==> src/rtl/apb_master_ctrl_param.sv <==
// Parametrised APB4 master: buffers host requests in a FIFO and issues them
// as APB transfers to NUM_SLAVES slaves, with wait states, slave errors,
// address-decode errors and an optional access timeout.
module apb_master_ctrl_param #(
  parameter int unsigned ADDR_W      = 32,
  parameter int unsigned DATA_W      = 32,
  parameter int unsigned NUM_SLAVES  = 4,
  parameter int unsigned SLV_LSB     = 12,
  parameter int unsigned DEPTH       = 4,
  parameter int unsigned TIMEOUT_CYC = 16
) (
  input  logic                    Hclk,
  input  logic                    Hreset,
  input  logic                    req_valid,
  output logic                    req_ready,
  input  logic                    req_write,
  input  logic [ADDR_W-1:0]       req_addr,
  input  logic [DATA_W-1:0]       req_wdata,
  input  logic [DATA_W/8-1:0]     req_strb,
  output logic                    rsp_valid,
  output logic [DATA_W-1:0]       rsp_rdata,
  output logic                    rsp_err,
  output logic                    busy,
  output logic [NUM_SLAVES-1:0]   Psel,
  output logic                    Penable,
  output logic                    Pwrite,
  output logic [ADDR_W-1:0]       Paddr,
  output logic [DATA_W-1:0]       Pwdata,
  output logic [DATA_W/8-1:0]     Pstrb,
  input  logic                    Pready,
  input  logic [DATA_W-1:0]       Prdata,
  input  logic                    Pslverr
);

  localparam int unsigned STRB_W  = DATA_W / 8;
  localparam int unsigned SEL_W   = (NUM_SLAVES > 1) ? $clog2(NUM_SLAVES) : 1;
  localparam int unsigned PTR_W   = $clog2(DEPTH);
  localparam int unsigned CNT_W   = $clog2(DEPTH + 1);
  localparam int unsigned TO_W    = (TIMEOUT_CYC > 0) ? $clog2(TIMEOUT_CYC + 1) : 1;
  localparam int unsigned TO_LAST = (TIMEOUT_CYC > 0) ? TIMEOUT_CYC - 1 : 0;

  typedef enum logic [1:0] {S_IDLE, S_SETUP, S_ACCESS, S_ERR} state_t;

  state_t state, state_nxt;

  logic [ADDR_W-1:0] f_addr  [DEPTH];
  logic [DATA_W-1:0] f_wdata [DEPTH];
  logic [STRB_W-1:0] f_strb  [DEPTH];
  logic              f_write [DEPTH];

  logic [PTR_W-1:0] wptr, rptr;
  logic [CNT_W-1:0] count, count_nxt;
  logic             push, pop, empty;

  logic [ADDR_W-1:0]     head_addr;
  logic [SEL_W-1:0]      head_idx;
  logic                  head_bad;
  logic [NUM_SLAVES-1:0] head_onehot;

  logic [TO_W-1:0] tcnt;
  logic            timeout_hit, done;

  logic [NUM_SLAVES-1:0] psel_d;
  logic                  penable_d, pwrite_d, rsp_valid_d, rsp_err_d;
  logic [ADDR_W-1:0]     paddr_d;
  logic [DATA_W-1:0]     pwdata_d, rsp_rdata_d;
  logic [STRB_W-1:0]     pstrb_d;

  assign push        = req_valid && req_ready;
  assign empty       = (count == '0);
  assign head_addr   = f_addr[rptr];
  assign head_idx    = head_addr[SLV_LSB +: SEL_W];
  assign head_bad    = (32'(head_idx) >= NUM_SLAVES);
  assign head_onehot = NUM_SLAVES'(1) << head_idx;
  assign timeout_hit = (TIMEOUT_CYC != 0) && !Pready && (tcnt == TO_W'(TO_LAST));

  // FIFO storage; contents need no reset since pointers gate visibility
  always_ff @(posedge Hclk) begin
    if (push) begin
      f_addr[wptr]  <= req_addr;
      f_wdata[wptr] <= req_wdata;
      f_strb[wptr]  <= req_strb;
      f_write[wptr] <= req_write;
    end
  end

  // FIFO occupancy after this edge's push/pop
  always_comb begin
    count_nxt = count;
    case ({push, pop})
      2'b10:   count_nxt = count + CNT_W'(1);
      2'b01:   count_nxt = count - CNT_W'(1);
      default: count_nxt = count;
    endcase
  end

  // FIFO pointers, occupancy and registered ready
  always_ff @(posedge Hclk) begin
    if (Hreset) begin
      wptr      <= '0;
      rptr      <= '0;
      count     <= '0;
      req_ready <= 1'b0;
    end else begin
      if (push) wptr <= wptr + PTR_W'(1);
      if (pop)  rptr <= rptr + PTR_W'(1);
      count     <= count_nxt;
      req_ready <= (count_nxt != CNT_W'(DEPTH));
    end
  end

  // State register
  always_ff @(posedge Hclk) begin
    if (Hreset) state <= S_IDLE;
    else        state <= state_nxt;
  end

  // Next state and FIFO pop; a finishing transfer chains straight into the next entry
  always_comb begin
    state_nxt = state;
    pop       = 1'b0;
    done      = 1'b0;
    case (state)
      S_IDLE:   done = 1'b0;
      S_SETUP:  state_nxt = S_ACCESS;
      S_ACCESS: done = Pready || timeout_hit;
      S_ERR:    done = 1'b1;
      default:  state_nxt = S_IDLE;
    endcase
    if (state == S_IDLE || done) begin
      if (!empty) begin
        pop       = 1'b1;
        state_nxt = head_bad ? S_ERR : S_SETUP;
      end else begin
        state_nxt = S_IDLE;
      end
    end
  end

  // Next values of the registered APB and response outputs
  always_comb begin
    psel_d      = '0;
    penable_d   = 1'b0;
    rsp_valid_d = 1'b0;
    rsp_err_d   = 1'b0;
    rsp_rdata_d = '0;
    paddr_d     = Paddr;
    pwrite_d    = Pwrite;
    pwdata_d    = Pwdata;
    pstrb_d     = Pstrb;
    if (pop && !head_bad) begin
      paddr_d  = head_addr;
      pwrite_d = f_write[rptr];
      pstrb_d  = f_write[rptr] ? f_strb[rptr] : '0;
      if (f_write[rptr]) pwdata_d = f_wdata[rptr];
    end
    case (state_nxt)
      S_SETUP:  psel_d = head_onehot;
      S_ACCESS: begin
        psel_d    = Psel;
        penable_d = 1'b1;
      end
      default:  psel_d = '0;
    endcase
    if (state == S_ACCESS && done) begin
      rsp_valid_d = 1'b1;
      if (Pready) begin
        rsp_err_d   = Pslverr;
        rsp_rdata_d = Pwrite ? '0 : Prdata;
      end else begin
        rsp_err_d = 1'b1;
      end
    end
    if (state == S_ERR) begin
      rsp_valid_d = 1'b1;
      rsp_err_d   = 1'b1;
    end
  end

  // Output registers
  always_ff @(posedge Hclk) begin
    if (Hreset) begin
      Psel      <= '0;
      Penable   <= 1'b0;
      Pwrite    <= 1'b0;
      Paddr     <= '0;
      Pwdata    <= '0;
      Pstrb     <= '0;
      rsp_valid <= 1'b0;
      rsp_err   <= 1'b0;
      rsp_rdata <= '0;
      busy      <= 1'b0;
    end else begin
      Psel      <= psel_d;
      Penable   <= penable_d;
      Pwrite    <= pwrite_d;
      Paddr     <= paddr_d;
      Pwdata    <= pwdata_d;
      Pstrb     <= pstrb_d;
      rsp_valid <= rsp_valid_d;
      rsp_err   <= rsp_err_d;
      rsp_rdata <= rsp_rdata_d;
      busy      <= (count_nxt != '0) || (state_nxt != S_IDLE);
    end
  end

  // Consecutive wait-state counter, cleared whenever a new entry is popped
  always_ff @(posedge Hclk) begin
    if (Hreset)                                         tcnt <= '0;
    else if (pop)                                       tcnt <= '0;
    else if (state == S_ACCESS && !Pready && TIMEOUT_CYC != 0) tcnt <= tcnt + TO_W'(1);
  end

endmodule
==> config.mk <==
export PLATFORM = asap7
export DESIGN_NAME = apb_master_ctrl_param
export DESIGN_NICKNAME = d
export VERILOG_FILES = /design/src/rtl/apb_master_ctrl_param.sv
export SDC_FILE = /design/constraint.sdc
export NUM_CORES = 1
export LEC_CHECK = 0
export BUFFER_PORTS_ARGS = -buffer_cell BUFx2_ASAP7_75t_R
export CAP_MARGIN = 10
export CORE_ASPECT_RATIO = 1.2
export CORE_MARGIN = 1.2
export CORE_UTILIZATION = 55
export CORNER = BC
export DETAILED_ROUTE_END_ITERATION = 16
export GPL_ROUTABILITY_DRIVEN = 0
export PLACE_DENSITY = 0.81
export SLEW_MARGIN = 10
export SYNTH_ARGS = -nofsm -noshare
export SYNTH_HDL_FRONTEND = slang
export SYNTH_SLANG_ARGS = --single-unit
export TNS_END_PERCENT = 10
==> constraint.sdc <==
# times in ps, capacitances in fF
create_clock -name Hclk -period 280 [get_ports Hclk]
set_input_delay 14 -clock Hclk [delete_from_list [all_inputs] [get_ports Hclk]]
set_output_delay 14 -clock Hclk [all_outputs]
set_load 10 [all_outputs]
==> results.txt, run 1 <==
Of all cell types, the one taking the most synthesized area is DFFHQNx1. The repair_antennas step left the layout with diodes totalling 0. The I/O pin count came out at 216. The run finished with clean final reports.

The power density normalized to cell area came out at 27900 nW/µm². The remaining routing DRC violations came out at 0. The measured slew at the worst slew-check pin came out at 129 ps.

The number of unique standard cell types used by synthesis is 33. The count of cells resized by post-cts repair came out at 0. The count of buffers added on input and output ports is 215. The number of nets in the layout came out at 2614. Leaving out fill and tap cells, the most frequent cell in the layout is BUFx2. The maximum fanout encountered on the critical timing path came out at 41. The number of gates on the worst path with buffers counted is 7.

The die footprint is 550 µm². Post-CTS timing repair inserted 0 buffers for setup. Together, buffers and inverters on the worst path number 3.

The largest family of logic cells by synthesized area is simple AND/OR/NAND/NOR gates. The clock latency on the worst-skew pair came out at 71 ps. The total setup violations reported at the end of the flow is 0.

The net count of the mapped netlist is 1979. The worst register-to-register path begins at req_ready$_SDFF_PP0_. The TritonCTS buffer count came out at 20. Relative to the synthesized area, the layout overhead comes to 24.2%. The half-perimeter wire length after detailed placement came out at 3040 µm. The category of cells accounting for the largest share of critical-path delay is simple AND/OR/NAND/NOR gates. The floorplan has 84 rows. In this run the top signal layer used is M5. CTS built an H-tree with a depth of 1. The sequential share of the synthesized area came out at 48.0%. The worst path required time came out at 338 ps. The height of the die came out at 25.4 µm.

For this run, the total global-route usage over all layers was measured as 11.0%. The width of the die came out at 21.6 µm. The M2 wire length is 1880 µm.

The standard cell with the maximum stage delay on the critical path is AND3x4. The area of the core region came out at 434 µm². The wire length on M3 is 2730 µm. The sum of routed wire length over all layers is 5210 µm. The critical path is of the reg -> reg type.

Summed over all failing endpoints, the final setup total negative slack is 0 ps. The synthesized netlist occupies a cell area of 243 µm². The starting density of the core is 56.2%.

The via density per instance came out at 6.64. The routed via count came out at 17900. The clock passes through at most 3 buffers.

The proportion of layout cells with a drive suffix above 1 is 40.7%. After Yosys synthesis, and, or, nand and nor cells account for 21.8% of the synthesized area. The first global-routing pass estimated 8150 µm of wire. In this design, the stage delay of the slowest critical-path cell is 50 ps. The critical path startpoint category is a register. The final clock skew is 7.00 ps.

The number of cells on the worst hold path came out at 6. The total overflow left after global routing is 0. Walking the worst path, the cells encountered are INVx1, AND2x2, AND3x4, BUFx6f, NOR2x1, AO21x1, BUFx2.

The most critical setup path has its startpoint at req_ready$_SDFF_PP0_. The CTS tree is built. The final-report max-slew violation count came out at 0. The number of global-route vias before repair is 17000. Yosys attributes the largest share of cell area to DFFHQNx1 48%, AO21x1 11%, NOR2x1 10%, OA211x2 4.8%, NAND2x1 4.8%.

The post-synthesis adder-cell area fraction is 0%. The first-pass iteration count of the detailed router is 4. The cell count of the worst reg-to-reg path is 7.

The flop and latch count out of synthesis came out at 401. The normalized max-slew margin is 59.6%. The part of the cycle the worst path needs is 86.3%. Setup repair after global routing left no endpoint under its margin.

Synthesis handed over a netlist of 1873 instances. The worst-case IR drop observed on VDD is 9.23 mV. The count of final hold-check violations came out at 0. The synthesized-area fraction occupied by ao, oa, aoi and oai cells is 21.2%. The data arrival time of the worst path is 300 ps. The number of sinks driven by the clock tree is 401. The maximum clock frequency is 4140 MHz. The detailed router's first-iteration violation count came out at 383. Clock-pin slew was measured on the worst setup and hold paths at 25 ps. The max-cap check violation count is 0.

The min-delay analysis places its worst path in the category in -> reg. The xor-xnor portion of the synthesized cell area came out at 0.395%. The wire length per cell is 1.94 µm. The worst hold path begins at req_addr[9]. STA classifies the critical path endpoint as a register.

In the layout the commonest cells are 699 x BUFx2, 399 x DFFHQNx1, 320 x AO21x1. The post-layout minimum cycle time came out at 242 ps. The share of the synthesized area in the top cell type is 48.0%.

Summing all placed instances gives a cell area of 259 µm². Each instance of the synthesized netlist takes up on average 0.130 µm². The synthesis warning total is 1.

The maximum number of pins on one net before global-route repair is 63. The sum of M4 wire segment lengths after detailed routing is 451 µm. The CTS root buffer is BUFx8. The analysis attributes to cell leakage a power of 188 nW. The summed area of non-filler cells in the final layout came out at 302 µm². The number of nets with antenna violations after detailed routing came out at 0.
-- tightest hold or removal path, stage by stage --
cell	delay [ps]
BUFx2	10
BUFx2	12
BUFx2	12
BUFx2	12
BUFx2	15
AO21x1	15
-- power by group --
part | switching [mW] | total (mW) | internal, mW | leakage, nW
logic | 1.69 | 3.20 | 1.51 | 119
clock network | 0.756 | 1.58 | 0.826 | 8.46
registers | 0.450 | 3.64 | 3.19 | 60.8
total | 2.90 | 8.43 | 5.53 | 188
-- layer usage --
layer | global-route usage [%] | up-vias
M1 | - | 7316
M2 | 24.0 | 9549
M3 | 25.1 | 861
M4 | 1.91 | 125
M5 | 2.05 | 0
M6 | 0 | 0
M7 | 0 | -
-- registers in the layout, indices dropped and copies added (netlist names), 4 cells and up, named ones only --
register	cells
rsp_rdata	32
Psel	4
tcnt	5
f_strb	16
f_addr	128
f_write	4
f_wdata	128
Paddr	32
Pwdata	32
Pstrb	4
-- area by class of cell --
cell class | instances | area, µm²
clock inverters | 7 | 0.642
clock buffers | 28 | 7.98
fillers | 2096 | 131
flip-flops and latches | 401 | 117
well taps | 168 | 4.90
inverters | 225 | 9.86
repair buffers | 742 | 56.0
multi-input cells | 1118 | 106
-- cells in the mapped netlist --
cell type,count
INVx1,225
BUFx6f,1
AO221x2,1
AND3x2,30
OAI21x1,36
AOI21x1,1
OAI22x1,6
AO21x1,320
AND2x4,1
AND3x1,15
XOR2x2,2
NOR2x1,279
XNOR2x2,4
AO32x1,2
AO22x1,32
AND4x1,2
BUFx2,107
AND5x1,1
AOI221x1,1
AO211x2,3
OR4x1,2
BUFx12f,6
BUFx4f,6
OA21x2,8
AOI211x1,2
DFFHQNx1,401
AND2x2,54
NAND2x1,134
OR3x1,40
OA211x2,101
BUFx3,9
OR5x1,3
OR2x2,38
-- path summary, 6_finish.rpt --
kind	end	slack, ps
worst min-delay path	f_addr[2][9]$_DFFE_PP_	4
worst max register to register	f_addr[0][25]$_DFFE_PP_	38
worst min register to register	Paddr[13]$_SDFFE_PP0P_	36
worst max-delay path	f_addr[0][25]$_DFFE_PP_	38
-- cells by family after synthesis --
logic type | count (synthesis)
compound gates | 513
xor+xnor | 6
buf+inv | 354
flops | 401
simple gates | 599
-- per-stage QoR --
| step | setup WS [ps] | hold WS, ps | power, mW | utilization, % | std cells |
|---|---|---|---|---|---|
| CTS | 52.1 | -25.1 | 8.41 | 69.1 | 2650 |
| finish | 38.4 | 3.93 | 8.43 | 69.8 | 2689 |
| global placement | 59.1 | 28.9 | 6.65 | 59.6 | 2171 |
| global route | 32.6 | 2.60 | 8.66 | 69.8 | 2689 |
| floorplan | 55.4 | 17.0 | 6.31 | - | 1873 |
| detailed placement | 56.4 | 29.0 | 6.68 | 59.6 | 2171 |
-- timing repair --
action | 4_1_cts | 5_1_grt
hold buffers | 444 | 39
endpoints found under the hold margin | 328 | 40
setup endpoints to repair | 0 | 0
(Power assumes the default switching activity.)
==> inputs of run 2 (changes only) <==
Settings changed: ABC_AREA set to 1, CORE_ASPECT_RATIO 1.2 to 1.75.
==> run 2 against run 1 <==
Against the previous run: global-route usage up 0.39 points; area after synthesis shrank 1.4%; maximum frequency increased by 0.24%; combinational power increased by 36%; clock-buffer cell count is the same; worst setup slack better by 0.57 ps; worst hold slack got worse by 1.4 ps; flip-flop and latch count unchanged; synthesized cell count is 4.9% lower; sequential share of layout area rose by 0.12 points; cell count fell by 1.9%; non-clock buffer count up 6.
==> results.txt, run 2 <==
The mean instance size in the synthesized netlist came out at 0.135 µm² (was 0.130 µm²). The area added between synthesis and finish came out at 25.6% (was 24.2%). The TritonCTS buffer count came out at 19 (was 20). The critical path capture point type is a register (unchanged). The critical path capture point is f_addr[2][25]$_DFFE_PP_ (was f_addr[0][25]$_DFFE_PP_). The clock slew at the register clock pins of the worst setup and hold paths is 18 ps (was 25 ps). The sequential share of the synthesized area is 48.7% (was 48.0%). The post-synthesis share of cell area spent on and, or, nand and nor gates came to 18.1% (was 21.8%). The total of buffers placed on input and output ports came out at 215 (unchanged).

The cell area after synthesis came out at 240 µm² (was 243 µm²). The detailed router's first-iteration violation count came to 324 (was 383). The starting density of the core is 56.0% (was 56.2%).

The flop and latch count out of synthesis is 401 (unchanged). The remaining routing DRC violations came to 0 (unchanged). The final cell utilization of the core was 70.4% (was 69.8%). The leading cell type in the layout, fill and taps excluded is BUFx2 (unchanged).

The worst path required time came to 339 ps (was 338 ps). The height of the die is 30.0 µm (was 25.4 µm). The number of buffers added to fix hold violations after cts is 433 (was 444). Result of the run: finished, final reports clean (unchanged).

The post-synthesis adder-cell area fraction is 0% (unchanged). The number of nets with antenna violations after detailed routing came to 0 (unchanged). The max-cap check violation count was 0 (unchanged).

The maximum fanout encountered on the critical timing path came out at 23 (was 41). The power density normalized to cell area is 33300 nW/µm² (was 27900 nW/µm²). The I/O pin count was 216 (unchanged). The number of global-route vias before repair came out at 16900 (was 17000).

The global router's overall resource usage came out at 11.4% (was 11.0%). RSZ-0062 raised after global routing: no (unchanged). The wire length per cell came out at 2.07 µm (was 1.94 µm). The startpoint of the worst-slack reg-to-reg timing path was req_ready$_SDFF_PP0_ (unchanged). The width of the die is 18.2 µm (was 21.6 µm).

The normalized max-slew margin came out at 47.0% (was 59.6%). The maximum number of pins on one net before global-route repair came out at 66 (was 63). The register-to-register setup slack came out at 39 ps (was 38 ps).

The peak per-stage delay on the critical path came out at 51 ps (was 50 ps). The first element of the critical path is req_ready$_SDFF_PP0_ (unchanged). The synthesized-area fraction occupied by ao, oa, aoi and oai cells was 26.1% (was 21.2%). The synthesized instance count came to 1781 (was 1873). The setup TNS was 0 ps (unchanged). The total grt overflow came out at 0 (unchanged). The post-CTS repair timing setup buffer count was 0 (unchanged). Top cells by instance count after synthesis: 405 x NAND2x1, 401 x DFFHQNx1, 340 x OA21x2 (was 401 x DFFHQNx1, 320 x AO21x1, 279 x NOR2x1). The top cell type by total area after synthesis is DFFHQNx1 (unchanged). Synth area leaders: DFFHQNx1 49%, NAND2x1 15%, OA21x2 14%, AO21x1 5.2%, BUFx2 3.5% (was DFFHQNx1 48%, AO21x1 11%, NOR2x1 10%, OA211x2 4.8%, NAND2x1 4.8%). The die footprint came to 546 µm² (was 550 µm²). Largest registers: f_addr (128), f_wdata (128) (unchanged). The path class of the lowest-slack min-delay path is in -> reg (unchanged). The leakage power total was 193 nW (was 188 nW). The total setup violations reported at the end of the flow is 0 (unchanged). The count of final hold-check violations is 0 (unchanged). CP Cell Sequence: INVx2, AND2x2, INVx2, OR3x4, BUFx3, NAND2x1, OA21x2, BUFx2 (was INVx1, AND2x2, AND3x4, BUFx6f, NOR2x1, AO21x1, BUFx2). The share of the synthesized area in the top cell type is 48.7% (was 48.0%).

Commonest cells after routing, fill and taps aside: 702 x BUFx2, 403 x NAND2x1, 399 x DFFHQNx1 (was 699 x BUFx2, 399 x DFFHQNx1, 320 x AO21x1). The cell count of the worst reg-to-reg path came out at 8 (was 7). The CTS tree is built (unchanged). The number of unique standard cell types used by synthesis came out at 27 (was 33). The half-perimeter wire length after detailed placement came to 3170 µm (was 3040 µm). The routed via count is 18100 (was 17900).

The placement row count is 101 (was 84). The sum of routed wire length over all layers came out at 5470 µm (was 5210 µm). The standard cell with the maximum stage delay on the critical path is OR3x4 (was AND3x4).

The xor-xnor portion of the synthesized cell area is 0.273% (was 0.395%). The measured slew at the worst slew-check pin is 170 ps (was 129 ps). The CTS root buffer is BUFx8 (unchanged). The post-layout minimum cycle time is 241 ps (was 242 ps). The number of sinks driven by the clock tree was 401 (unchanged). The most common cell in the netlist is NAND2x1 (was DFFHQNx1). The startpoint-to-endpoint class of the critical path was reg -> reg (unchanged).

The endpoint of the lowest-slack register-to-register path is f_addr[2][25]$_DFFE_PP_ (was f_addr[0][25]$_DFFE_PP_). The final-report max-slew violation count came out at 0 (unchanged). The net count of the mapped netlist is 1887 (was 1979). The first-pass iteration count of the detailed router came to 4 (unchanged). The maximum clock frequency came out at 4150 MHz (was 4140 MHz). The first-pass GRT wire length is 8360 µm (was 8150 µm). The proportion of register bits with asynchronous set or reset after synthesis came to 0% (unchanged). The part of the cycle the worst path needs is 86.1% (was 86.3%). Among the stages of the critical path, the cell type that occurs most often is INVx2. The largest family of logic cells by synthesized area is compound AO/OA/AOI/OAI gates (was simple AND/OR/NAND/NOR gates). The synthesis warning total is 1 (unchanged). The top flip-flop cell by instance count after synthesis is DFFHQNx1 (unchanged).

The maximum count of clock buffers along a single path is 3 (unchanged). The area of the core region is 429 µm² (was 434 µm²). The via density per instance is 6.86 (was 6.64).

The number of H-tree levels came out at 1 (unchanged). The proportion of layout cells with a drive suffix above 1 came to 48.6% (was 40.7%). The critical path startpoint category is a register (unchanged). The clock latency on the worst-skew pair came out at 70 ps (was 71 ps). The final clock skew came out at 8.87 ps (was 7.00 ps).

The largest vdd supply drop came out at 15.7 mV (was 9.23 mV). The count of cells resized by post-cts repair came out at 0 (unchanged). The number of nets in the layout came out at 2530 (was 2614). The number of diodes came to 0 (unchanged). The data arrival time of the worst path came out at 300 ps (about the same).
==> run 2: worst min-delay path by stage <==
stage | cells after the start | startpoint | end
4_1_cts | 2 | Hreset | busy$_SDFF_PP0_
5_1_grt | 6 | Prdata[19] | rsp_rdata[19]$_SDFF_PP0_
3_3_place_gp | 2 | Prdata[22] | rsp_rdata[22]$_SDFF_PP0_
2_1_floorplan | 1 | Prdata[0] | rsp_rdata[0]$_SDFF_PP0_
6_report | 6 | Prdata[30] | rsp_rdata[30]$_SDFF_PP0_
3_5_place_dp | 2 | Prdata[1] | rsp_rdata[1]$_SDFF_PP0_
==> run 2: cell families (layout without fill, tap and decap cells) <==
| family | Yosys count | after routing |
|---|---|---|
| AO/OA/AOI/OAI | 610 | 610 |
| XOR/XNOR | 4 | 4 |
| buffers and inverters | 275 | 930 |
| flip-flops | 401 | 401 |
| AND/OR/NAND/NOR | 491 | 491 |
==> run 2: power breakdown <==
group	leakage, nW	internal, mW	switching (mW)
Clock	8.08	0.793	0.752
Combinational	126	2.14	2.20
Sequential	58.2	3.61	0.540
==> run 2: metal layers <==
layer,global-route usage (%),routed length (µm),up-vias
M7,0,0,-
M6,0,0,0
M5,1.90,116,0
M4,1.95,500,104
M3,26.4,2960,1015
M2,24.7,1890,9871
M1,-,-,7115
==> run 2: final cells by class <==
type | instances | area [µm²]
fillers | 1896 | 127
flip-flops and latches | 401 | 117
multi-input cells | 1105 | 107
repair buffers | 748 | 56.4
clock buffers | 28 | 7.68
inverters | 149 | 6.66
well taps | 202 | 5.89
clock inverters | 5 | 0.962
==> run 2: metrics by stage <==
step	instances	hold WS (ps)	cell area [µm²]	worst slack, ps	total power, mW
after detailed placement	2121	27.9	258	55.0	8.22
final	2638	2.48	301	39.0	10.0
after CTS	2587	-36.2	298	46.1	9.98
after floorplan	1781	16.2	240	50.8	7.72
after global routing	2638	0.200	301	32.2	10.3
after global placement	2121	27.8	258	55.0	8.17
==> run 2: critical path: cells and delay by family (launching register included) <==
kind / cells / cell delay (ps)
buffers and inverters: 4 / 74
AOI/OAI and AO/OA: 1 / 17
DFF: 1 / 40
and+or+nand+nor: 3 / 88
